<file path="src/rtl/la_stdlib_pkg.sv">
// Shared constant helpers for the stdlib reduction cells: 4-ary tree depth,
// pipeline stage count and per-level operand widths.
package la_stdlib_pkg;

   // Smallest k with 4**k >= n (clog4(1) = 0).
   function automatic int clog4(input int n);
      int k;
      longint p;
      k = 0;
      p = 1;
      for (int i = 0; i < 32; i++) begin
         if (p < longint'(n)) begin
            p = p * 4;
            k++;
         end
      end
      return k;
   endfunction

   // Tree depth; a single input still gets one level so N = 1 is a buffer.
   function automatic int tree_levels(input int n);
      return (clog4(n) < 1) ? 1 : clog4(n);
   endfunction

   // Number of register stages when REG_EVERY levels share one stage.
   function automatic int pipe_stages(input int n, input int reg_every);
      return (tree_levels(n) + reg_every - 1) / reg_every;
   endfunction

   // Operand width per channel after lv 4-input levels.
   function automatic int level_width(input int n, input int lv);
      int w;
      w = n;
      for (int i = 0; i < lv; i++) w = (w + 3) / 4;
      return w;
   endfunction

   // Tree levels handled by stage k (the last stage may get fewer).
   function automatic int stage_levels(input int n, input int reg_every, input int k);
      int rem;
      rem = tree_levels(n) - k * reg_every;
      return (rem < reg_every) ? rem : reg_every;
   endfunction

endpackage

</file>
<file path="src/rtl/la_andn_stage.sv">
// One pipeline stage of the AND tree: LEVELS levels of 4-input AND per channel
// (missing leaves read as 1), then a data register and valid bit that load
// when the stage is empty or its contents leave this cycle.
module la_andn_stage #(
   parameter int WIN    = 16,
   parameter int WOUT   = 4,
   parameter int LEVELS = 1,
   parameter int CH     = 1,
   parameter bit INV    = 1'b0
) (
   input  logic                clk,
   input  logic                rst,
   input  logic                in_valid,
   output logic                in_ready,
   input  logic [CH*WIN-1:0]   in_data,
   output logic                out_valid,
   input  logic                out_ready,
   output logic [CH*WOUT-1:0]  out_data
);

   logic [CH*WOUT-1:0] reduced;
   logic               valid;
   logic [CH*WOUT-1:0] data;

   // Bits above the live width stay 1 from level to level, which is the padding.
   function automatic logic [WOUT-1:0] and4_tree(input logic [WIN-1:0] v);
      logic [WIN-1:0] cur;
      logic [WIN-1:0] nxt;
      logic           b;
      cur = v;
      for (int l = 0; l < LEVELS; l++) begin
         nxt = '1;
         for (int i = 0; i < WIN; i++) begin
            b = 1'b1;
            for (int j = 0; j < 4; j++)
               if (4 * i + j < WIN) b = b & cur[4*i+j];
            nxt[i] = b;
         end
         cur = nxt;
      end
      return cur[WOUT-1:0];
   endfunction

   // Per-channel reduction; inversion sits ahead of the register so z stays registered.
   always_comb begin
      reduced = '0;
      for (int c = 0; c < CH; c++)
         reduced[c*WOUT +: WOUT] = and4_tree(in_data[c*WIN +: WIN]) ^ {WOUT{INV}};
   end

   assign in_ready  = !valid || out_ready;
   assign out_valid = valid;
   assign out_data  = data;

   // Stage register: valid follows the upstream beat when loading, data only on accept.
   always_ff @(posedge clk or posedge rst) begin
      if (rst) begin
         valid <= 1'b0;
         data  <= '0;
      end else begin
         if (in_ready) valid <= in_valid;
         if (in_valid && in_ready) data <= reduced;
      end
   end

endmodule

</file>
<file path="src/rtl/la_andn_pipe.sv">
// Pipelined N-input AND (or NAND) reduction over CH channels sharing one
// valid/ready stream. Stages are chained through a full-width bus so each
// stage can take whatever width the previous one leaves behind.
module la_andn_pipe
   import la_stdlib_pkg::*;
#(
   parameter int N         = 16,
   parameter int CH        = 1,
   parameter int REG_EVERY = 1,
   parameter int INVERT    = 0,
   parameter     PROP      = "DEFAULT"
) (
   input  logic            clk,
   input  logic            rst,
   input  logic            in_valid,
   output logic            in_ready,
   input  logic [CH*N-1:0] in,
   output logic            out_valid,
   input  logic            out_ready,
   output logic [CH-1:0]   z
);

   localparam int S = pipe_stages(N, REG_EVERY);
   localparam int W = CH * N;

   logic [S:0][W-1:0] bus;
   logic [S:0]        vld;
   logic [S:0]        rdy;
   logic              unused_bus;

   assign bus[0]     = in;
   assign vld[0]     = in_valid;
   assign rdy[S]     = out_ready;
   assign in_ready   = rdy[0];
   assign out_valid  = vld[S];
   assign z          = bus[S][CH-1:0];
   // Upper bus bits past each stage's width carry zeros and are never read.
   assign unused_bus = ^bus;

   for (genvar k = 0; k < S; k++) begin : g_stage
      localparam int LV = stage_levels(N, REG_EVERY, k);
      localparam int WI = level_width(N, k * REG_EVERY);
      localparam int WO = level_width(N, k * REG_EVERY + LV);
      localparam bit IV = (k == S - 1) && (INVERT != 0);

      logic [CH*WO-1:0] sdata;

      la_andn_stage #(
         .WIN   (WI),
         .WOUT  (WO),
         .LEVELS(LV),
         .CH    (CH),
         .INV   (IV)
      ) u_stage (
         .clk      (clk),
         .rst      (rst),
         .in_valid (vld[k]),
         .in_ready (rdy[k]),
         .in_data  (bus[k][CH*WI-1:0]),
         .out_valid(vld[k+1]),
         .out_ready(rdy[k+1]),
         .out_data (sdata)
      );

      assign bus[k+1] = W'(sdata);
   end

endmodule

</file>
<file path="config.mk">
export PLATFORM = ihp-sg13g2
export DESIGN_NAME = la_andn_pipe
export DESIGN_NICKNAME = d
export VERILOG_FILES = /design/src/rtl/la_stdlib_pkg.sv /design/src/rtl/la_andn_stage.sv /design/src/rtl/la_andn_pipe.sv
export SDC_FILE = /design/constraint.sdc
export NUM_CORES = 1
export LEC_CHECK = 0
export BUFFER_PORTS_ARGS = -buffer_cell sg13g2_buf_2
export CAP_MARGIN = 20
export CORE_AREA = 20 20 83 86
export CTS_BUF_LIST = sg13g2_buf_8
export DETAILED_ROUTE_END_ITERATION = 8
export DIE_AREA = 0 0 103 106
export GPL_TIMING_DRIVEN = 0
export PLACE_DENSITY = 0.32
export SYNTH_ARGS = -nofsm -noshare
export SYNTH_HDL_FRONTEND = slang
export SYNTH_SLANG_ARGS = --single-unit
</file>
<file path="constraint.sdc">
create_clock -name clk -period 0.8 [get_ports clk]
set_input_delay 0.04 -clock clk [delete_from_list [all_inputs] [get_ports clk]]
set_output_delay 0.04 -clock clk [all_outputs]
set_load 0.02 [all_outputs]
</file>
==> results of run 1 <==
==> Yosys cell counts (all sizes together) <==
cell type  n  share of area
mux2       5           0.16
nand3b     1          0.022
nand2b     3          0.048
inv        1         0.0096
dfrbpq     7           0.60
nand2      2          0.032
and4       5           0.13
==> power by group <==
group	switching (W)	internal [W]	total (W)
clock	0.000101	0.000279	0.000380
sequential	0.00000583	0.000492	0.000498
combinational	0.0000275	0.0000480	0.0000755
==> sequential cells by signal (all words and copies together) (netlist names) <==
register                   cells
g_stage.u_stage.out_valid      2
g_stage.u_stage.out_data       5
==> cell type report <==
class,count,area (sq um),area share
clock buffers,3,70.76,0.08263
flip-flops and latches,7,346.6,0.4047
inverters,1,5.443,0.006356
multi-input cells,16,221.4,0.2585
clock inverters,1,5.443,0.006356
repair buffers,23,206.8,0.2415
==> kinds of logic after synthesis <==
| kind of cell | Yosys count | share of synthesized area |
|---|---|---|
| flip-flops | 7 | 0.6019 |
| multiplexers | 5 | 0.1592 |
| buffers and inverters | 1 | 0.009554 |
| AND/OR/NAND/NOR | 11 | 0.2293 |
==> layer usage <==
metal / share of wire / global-route usage / wire, microns
Metal2: 0.39 / 0.03310 / 526
Metal5: 0 / 0 / 0
Metal4: 0 / 0 / 0
Metal3: 0.61 / 0.04016 / 815
==> per-stage QoR <==
| step | cells | worst slack [ns] |
|---|---|---|
| 5_1_grt | 51 | 0.0006304 |
| 3_3_place_gp | 46 | 0.04316 |
| 6_report | 51 | 0.07046 |
| 2_1_floorplan | 24 | -0.04747 |
| 3_5_place_dp | 46 | 0.02955 |
| 4_1_cts | 50 | 0.02969 |
==> how the worst max path moves through the flow <==
stage | from | to | slack, ns | cells after the start
2_1_floorplan | g_stage[1].u_stage.out_valid$_DFFE_PP0P_ | g_stage[0].u_stage.out_data[1]$_DFFE_PP0P_ | -0.05 | 3
3_3_place_gp | g_stage[0].u_stage.out_valid$_DFFE_PP0P_ | g_stage[0].u_stage.out_data[1]$_DFFE_PP0P_ | 0.04 | 3
3_5_place_dp | g_stage[1].u_stage.out_valid$_DFFE_PP0P_ | g_stage[0].u_stage.out_data[3]$_DFFE_PP0P_ | 0.03 | 3
4_1_cts | g_stage[0].u_stage.out_valid$_DFFE_PP0P_ | g_stage[0].u_stage.out_data[3]$_DFFE_PP0P_ | 0.03 | 3
5_1_grt | g_stage[0].u_stage.out_valid$_DFFE_PP0P_ | g_stage[0].u_stage.out_data[1]$_DFFE_PP0P_ | 0.0006 | 3
6_report | g_stage[0].u_stage.out_valid$_DFFE_PP0P_ | g_stage[0].u_stage.out_data[3]$_DFFE_PP0P_ | 0.07 | 3
==> repair_timing <==
| action | CTS | global route |
|---|---|---|
| setup endpoints to repair | 0 | 4 |
| setup buffers | 0 | 1 |
| resized for setup | 0 | 1 |
==> impl_metrics.ini, run 1 <==
[finish]
fillers = 272
final_nets = 72
commonest_cells_after_routing_fill_and_taps_aside = sg13g2_buf_2, sg13g2_and4_1, sg13g2_mux2_1, sg13g2_dfrbpq_1
antenna_cells_inserted = 0
ratio_of_cells_with_drive_above_1_in_the_final_layout = 0.5490
final_core_occ = 0.2269
final_common_cell = sg13g2_buf_2
postLayoutCellArea_sq_um = 856.4
areaGrowthSynthToFinish_pct = 50.32

[setup_path]
crit_family = simple AND/OR/NAND/NOR gates
critical_path_required_ns = 0.80
worst-setup-path-type = reg2reg
critical_path_buf_inv_count = 0
worstSetupStartpointType = register
reg2reg_slack_ns = 0.07
delay_of_the_slowest_cell_on_the_worst_path_ns = 0.18
worst_setup_end_kind = register
r2r_end = g_stage[0].u_stage.out_data[3]$_DFFE_PP0P_
cp_cell_sequence = nand3b_1 -> nand2_2 -> mux2_1
critical_path_arrival_ns = 0.73
r2r.worst_path.cells = 3
reg2reg_from = g_stage[0].u_stage.out_valid$_DFFE_PP0P_
slowest_cell_on_crit_path = sg13g2_dfrbpq_2
worst-path-max-fanout = 4

[clock_network]
cts-htree-levels = 1
cts.hold.buffers_added = 0
clk_root_buffer_cell = sg13g2_buf_8
numClockSinks = 7
worst_setup_hold_path_clk_slew_ns = 0.02
clock_tree_from_tritoncts = done
insertion_delay_ns = 0.12
clock_buffer_count_from_cts = 3
ctsLongestPathBuffers = 2

[power_and_ir_drop]
power-per-cell-area_mw_per_mm2 = 1113
leakage_nw = 185.9
power_after_layout_w = 0.0009536
max-vdd-ir-drop_mv = 4.333

[detailed_routing]
route.vias.total = 256
routed_via_density = 5.020
routed_wirelength_microns = 1341
drc = 0
firstDrtPassIters = 4
final_antenna_net_count = 0
detail_route.wl_per_cell_microns = 26.29
drt_first_iter_violations = 3

[timing]
max_slew_violations = 0
rsz0062_at_grt = no
hold_violations = 0
number_of_max_fanout_violations_in_the_final_report = 0
whs_ns = 0.09056
min_period_over_period = 0.9119
tightest_slew_ns = 0.1955
timing.final.setup_violations = 0
fin_worst_skew_ns = 0.0001569
fin_tns_setup_ns = 0
final.min_clock_period_ns = 0.7295
max_freq_ghz = 1.371
worst_slew_margin_rel = 0.9220

[logic_synthesis]
synth.distinct_cells = 8
syn_area_per_cell_sq_um = 23.74
postSynthCellCount = 24
yosys_warnings = 1
mappedNetlistArea_sq_um = 569.7
synth-seq-cells = 7
synth_nets = 44
synth-seq-area-share = 0.6019

[die]
io_pins = 23
floorplan.initialDensity = 0.1510
core.rowCount = 16
chipHeight_microns = 106
core_area_sq_mm = 0.003774
dieWidth_microns = 103
tapcell.inserted = 0
floorplan.die_area_sq_mm = 0.01092

[run_status]
outcome = completed

[place]
gp_routability_congestion = 0.5312
place_area_sq_um = 771.1
place_hpwl_microns = 1153
io_buffers = 22

[worst_hold_path]
hold-path-endpoint = g_stage[0].u_stage.out_valid$_DFFE_PP0P_
hold_start = in_valid
hold_depth = 2
timing.hold.worst.class = in2reg

[global_route]
groute.usage.overall = 0.01869
number_of_antenna_violations_at_the_first_check_in_global_routing = 0
grt_overflow_total = 0
pin_count_of_the_biggest_net_entering_global_routing = 8
first_global_vias = 287
grt_pass1_wl_microns = 1951

[job]
maxCapViolCount = 0
Note: power is estimated with default switching activity, not from simulation.
==> run 2, diff against run 1 <==
PLACE_DENSITY = 0.38   (was 0.32)
==> run 2 against run 1 <==
  * Sequential share of layout area grew 0.22 points
  * Flip-flop and latch count unchanged
  * Clock power about the same
  * Die area did not move
  * Utilization decreased by 0.24 points
  * Critical endpoint is now g_stage[0].u_stage.out_data[0]$_DFFE_PP0P_
  * Largest power group unchanged
==> impl_metrics.ini, run 2 (synthesis gave the netlist of run 1 again) <==
[clock_network]
worst_setup_hold_path_clk_slew_ns = 0.02
insertion_delay_ns = 0.12
post_cts.resized_instances = 0
clk_root_buffer_cell = sg13g2_buf_8
clock_tree_from_tritoncts = done
post_cts.repair.setup_buffers = 0
ctsLongestPathBuffers = 2
numClockSinks = 7
clock_buffer_count_from_cts = 3
cts-htree-levels = 1
cts.hold.buffers_added = 0

[power_and_ir_drop]
share_comb_of_total_power = 0.079
power_after_layout_w = 0.0009493
leakage_nw = 186.9
power.share.switching = 0.1401
power.net_switching_w = 0.0001330
power-per-cell-area_mw_per_mm2 = 1120
power_report.internal_total_w = 0.0008161
share_clk_of_total_power = 0.397
max-vdd-ir-drop_mv = 8.400
sequentialPowerShare = 0.524

[global_route]
number_of_antenna_violations_at_the_first_check_in_global_routing = 0
groute.usage.overall = 0.01907
grt_pass1_wl_microns = 2008
pin_count_of_the_biggest_net_entering_global_routing = 8
first_global_vias = 308
grt_overflow_total = 0

[detailed_routing]
detail_route.wl_per_cell_microns = 27.72
route.vias.total = 267
routed_via_density = 5.340
routed_wirelength_microns = 1386
firstDrtPassIters = 2
top_signal_layer_used = Metal3
metal4_length_microns = 0
drt_first_iter_violations = 6
final_antenna_net_count = 0
metal2Wirelength_microns = 428
drc = 0
metal3WireLength_microns = 957

[worst_hold_path]
timing.hold.worst.class = in2reg

[setup_path]
worst-path-max-fanout = 4
worst_setup_end_kind = register
critical_path_arrival_ns = 0.73
reg2reg_slack_ns = 0.08
worst-setup-path-type = reg2reg
critical_path_required_ns = 0.80
worstSetupStartpointType = register

[place]
io_buffers = 22
gp_routability_congestion = 0.5770
place_hpwl_microns = 1167
place_area_sq_um = 771.1

[job]
maxCapViolCount = 0

[timing]
rsz0062_at_grt = no
max_freq_ghz = 1.381
worst_slew_margin_rel = 0.9242
whs_ns = 0.09802
tightest_slew_ns = 0.1900
fin_worst_skew_ns = 0.0001589
final.min_clock_period_ns = 0.7239
number_of_max_fanout_violations_in_the_final_report = 0
hold_violations = 0
min_period_over_period = 0.9049
max_slew_violations = 0
fin_tns_setup_ns = 0
timing.final.setup_violations = 0

[finish]
areaGrowthSynthToFinish_pct = 48.73
fillers = 270
antenna_cells_inserted = 0
commonest_cells_after_routing_fill_and_taps_aside = sg13g2_buf_2, sg13g2_dfrbpq_1, sg13g2_and4_1, sg13g2_mux2_1
final_common_cell = sg13g2_buf_2
largest_reg_flops = 5
postLayoutCellArea_sq_um = 847.3
final_nets = 71
seq_area_sq_um = 344.7
multi_input_area_sq_um = 221.4
ratio_of_cells_with_drive_above_1_in_the_final_layout = 0.5400

[die]
core_area_sq_mm = 0.003774
core.rowCount = 16
io_pins = 23
dieWidth_microns = 103
floorplan.die_area_sq_mm = 0.01092
chipHeight_microns = 106
tapcell.inserted = 0
floorplan.initialDensity = 0.1510

[run_status]
outcome = completed
==> run 2: changes by cell type in the layout (fill, tap and decap cells not counted), sizes merged <==
cell,previous run,this run
buf,26,25
==> run 2: power groups by stage <==
stage	registers (W)	logic, W	clock network, W
6_report	0.000497	0.0000750	0.000377
5_1_grt	0.000498	0.0000804	0.000399
4_1_cts	0.000497	0.0000757	0.000387
3_5_place_dp	0.000500	0.0000748	0
3_3_place_gp	0.000500	0.0000748	0
2_1_floorplan	0.000500	0.0000333	0
==> run 2: worst max-delay path, stage by stage, from the launching register on <==
cell and delay, ns:
sg13g2_dfrbpq_2 0.19, sg13g2_nand3b_1 0.14, sg13g2_nand2_2 0.10, sg13g2_mux2_1 0.17
==> run 2: layout make-up <==
cell class	instances	share of cell area
multi-input combinational	16	0.2612
clock inverter	1	0.006424
clock buffer	3	0.08351
timing repair buffer	22	0.2355
sequential	7	0.4069
inverter	1	0.006424
==> run 2: path summary, 6_finish.rpt <==
path                                                               start                                         end  depth (start not counted)
worst max register to register  g_stage[1].u_stage.out_valid$_DFFE_PP0P_  g_stage[0].u_stage.out_data[0]$_DFFE_PP0P_                          3
worst min register to register  g_stage[0].u_stage.out_valid$_DFFE_PP0P_    g_stage[1].u_stage.out_valid$_DFFE_PP0P_                          1
worst max-delay path            g_stage[1].u_stage.out_valid$_DFFE_PP0P_  g_stage[0].u_stage.out_data[0]$_DFFE_PP0P_                          3
max in group asynchronous                                            rst  g_stage[0].u_stage.out_data[1]$_DFFE_PP0P_                          2
min in group asynchronous                                            rst    g_stage[1].u_stage.out_valid$_DFFE_PP0P_                          2
worst min-delay path                                            in_valid    g_stage[0].u_stage.out_valid$_DFFE_PP0P_                          2
==> run 2: through the flow <==
step	setup slack, ns	util	instances
2_1_floorplan	-0.04747	-	24
3_3_place_gp	0.06371	0.2043	46
3_5_place_dp	0.06796	0.2043	46
4_1_cts	0.06493	0.2245	50
5_1_grt	0.03306	0.2245	50
6_report	0.07607	0.2245	50
==> run 2: layer usage <==
layer   vias to the layer above  GRT usage
Metal5                        -          0
Metal4                        0          0
Metal3                        0    0.04707
Metal2                      122    0.02529
Metal1                      145          -
==> run 3, diff against run 2 <==
SETUP_SLACK_MARGIN = 0.2   (was default)
SLEW_MARGIN = 20   (was default)
clock period = 0.9 ns   (was 0.8 ns; I/O delays follow)
==> run 3 against run 2 <==
  * Critical path depth unchanged
  * Global-route usage unchanged
  * First-iteration DRC count decreased by 50%
  * Flip-flop and latch count unchanged
  * Combinational power decreased by 7.2%
  * Count of clock-buffer cells in the layout unchanged
  * Largest cell class unchanged
  * Maximum frequency increased by 5.4%
==> impl_metrics.ini, run 3 (synthesis gave the netlist of run 1 again) <==
[detailed_routing]
metal3WireLength_microns = 960
top_signal_layer_used = Metal3
routed_wirelength_microns = 1392
drc = 0
detail_route.wl_per_cell_microns = 26.77
metal2Wirelength_microns = 432
firstDrtPassIters = 4
routed_via_density = 5.154
final_antenna_net_count = 0
drt_first_iter_violations = 3
route.vias.total = 268
metal4_length_microns = 0

[worst_hold_path]
hold_depth = 2
hold-path-endpoint = g_stage[0].u_stage.out_valid$_DFFE_PP0P_
timing.hold.worst.class = in2reg
hold_start = in_valid

[timing]
worst_slew_margin_rel = 0.9235
fin_worst_skew_ns = 0.0002552
fin_tns_setup_ns = 0
timing.final.setup_violations = 0
rsz0062_at_grt = yes
number_of_max_fanout_violations_in_the_final_report = 0
final.min_clock_period_ns = 0.6866
tightest_slew_ns = 0.1918
final.setup.worst_slack_ns = 0.2134
max_slew_violations = 0
max_freq_ghz = 1.456
hold_violations = 0
min_period_over_period = 0.7629

[setup_path]
reg2reg_from = g_stage[0].u_stage.out_valid$_DFFE_PP0P_
critical_path_required_ns = 0.90
worst_setup_end_kind = register
worstSetupStartpointType = register
worst-path-max-fanout = 4
r2r.worst_path.cells = 3
critical_path_arrival_ns = 0.69
reg2reg_slack_ns = 0.21
r2r_end = g_stage[0].u_stage.out_data[0]$_DFFE_PP0P_
worst-setup-path-type = reg2reg

[finish]
ratio_of_cells_with_drive_above_1_in_the_final_layout = 0.5385
commonest_cells_after_routing_fill_and_taps_aside = sg13g2_buf_2, sg13g2_and4_1, sg13g2_mux2_1, sg13g2_dfrbpq_1
antenna_cells_inserted = 0
final_core_occ = 0.2288
final_common_cell = sg13g2_buf_2
largest_reg_flops = 5
areaGrowthSynthToFinish_pct = 51.59
final_nets = 73

[place]
gp_routability_congestion = 0.5770
place_ws_ns = 0.1680
io_buffers = 22
place_hpwl_microns = 1167

[clock_network]
numClockSinks = 7
clock_buffer_count_from_cts = 3
worst_setup_hold_path_clk_slew_ns = 0.02
clock_tree_from_tritoncts = done
cts.hold.buffers_added = 0
insertion_delay_ns = 0.12
ctsLongestPathBuffers = 2
cts-htree-levels = 1
clk_root_buffer_cell = sg13g2_buf_8

[die]
tapcell.inserted = 0
chipHeight_microns = 106
dieWidth_microns = 103
floorplan.initialDensity = 0.1510
floorplan.die_area_sq_mm = 0.01092
core.rowCount = 16
core_area_sq_mm = 0.003774
io_pins = 23

[power_and_ir_drop]
max-vdd-ir-drop_mv = 7.470
power-per-cell-area_mw_per_mm2 = 982.2
leakage_nw = 185.6

[global_route]
first_global_vias = 308
pin_count_of_the_biggest_net_entering_global_routing = 8
number_of_antenna_violations_at_the_first_check_in_global_routing = 0
grt_pass1_wl_microns = 2008
grt_overflow_total = 0
groute.usage.overall = 0.01907

[job]
maxCapViolCount = 0

[run_status]
outcome = completed
[run 3: how the worst max path moves through the flow]
| stage | start | to | cells past startpoint |
|---|---|---|---|
| floorplan | g_stage[1].u_stage.out_valid$_DFFE_PP0P_ | g_stage[0].u_stage.out_data[1]$_DFFE_PP0P_ | 3 |
| global placement | g_stage[0].u_stage.out_valid$_DFFE_PP0P_ | g_stage[0].u_stage.out_data[1]$_DFFE_PP0P_ | 3 |
| detailed placement | g_stage[0].u_stage.out_valid$_DFFE_PP0P_ | g_stage[0].u_stage.out_data[3]$_DFFE_PP0P_ | 3 |
| CTS | g_stage[1].u_stage.out_valid$_DFFE_PP0P_ | g_stage[0].u_stage.out_data[0]$_DFFE_PP0P_ | 3 |
| global route | g_stage[1].u_stage.out_valid$_DFFE_PP0P_ | g_stage[0].u_stage.out_data[0]$_DFFE_PP0P_ | 3 |
| finish | g_stage[0].u_stage.out_valid$_DFFE_PP0P_ | g_stage[0].u_stage.out_data[0]$_DFFE_PP0P_ | 3 |
[run 3: critical path: stages, from the launching register on]
cell and delay, ns:
sg13g2_dfrbpq_2 0.18, sg13g2_nand3b_1 0.12, sg13g2_nand2_2 0.10, sg13g2_mux2_1 0.17
[run 3: what timing repair did]
action | CTS | global route
cloned | 0 | 0
endpoints found under the setup margin | 4 | 4
resized for setup | 0 | 1
pin swaps | 0 | 2
setup buffers | 1 | 1
[run 3: final cells by class]
cell class	instances	area, sq um
Clock buffer	3	70.76
Timing Repair Buffer	24	214.1
Inverter	1	5.443
Sequential cell	7	346.6
Multi-Input combinational cell	16	221.4
Fill cell	271	2910
Clock inverter	1	5.443
[run 3: stage by stage]
| stage | power [W] | instances | area (sq um) | hold WS [ns] |
|---|---|---|---|---|
| 2_1_floorplan | 0.0004743 | 24 | 571.5 | 0.1418 |
| 3_3_place_gp | 0.0005113 | 46 | 771.1 | 0.2229 |
| 3_5_place_dp | 0.0005113 | 46 | 771.1 | 0.2234 |
| 4_1_cts | 0.0008546 | 51 | 854.6 | 0.1048 |
| 5_1_grt | 0.0008728 | 52 | 863.7 | 0.1054 |
| 6_report | 0.0008483 | 52 | 863.7 | 0.1049 |
[run 3: routing by layer]
layer   global-route usage  vias up
Metal1                   -      149
Metal2             0.02529      119
Metal3             0.04707        0
Metal4                   0        0
Metal5                   0        -
[run 3: power breakdown]
group | internal (W) | switching (W)
combinational | 0.0000437 | 0.0000259
clock | 0.000248 | 0.0000880
sequential | 0.000437 | 0.00000545
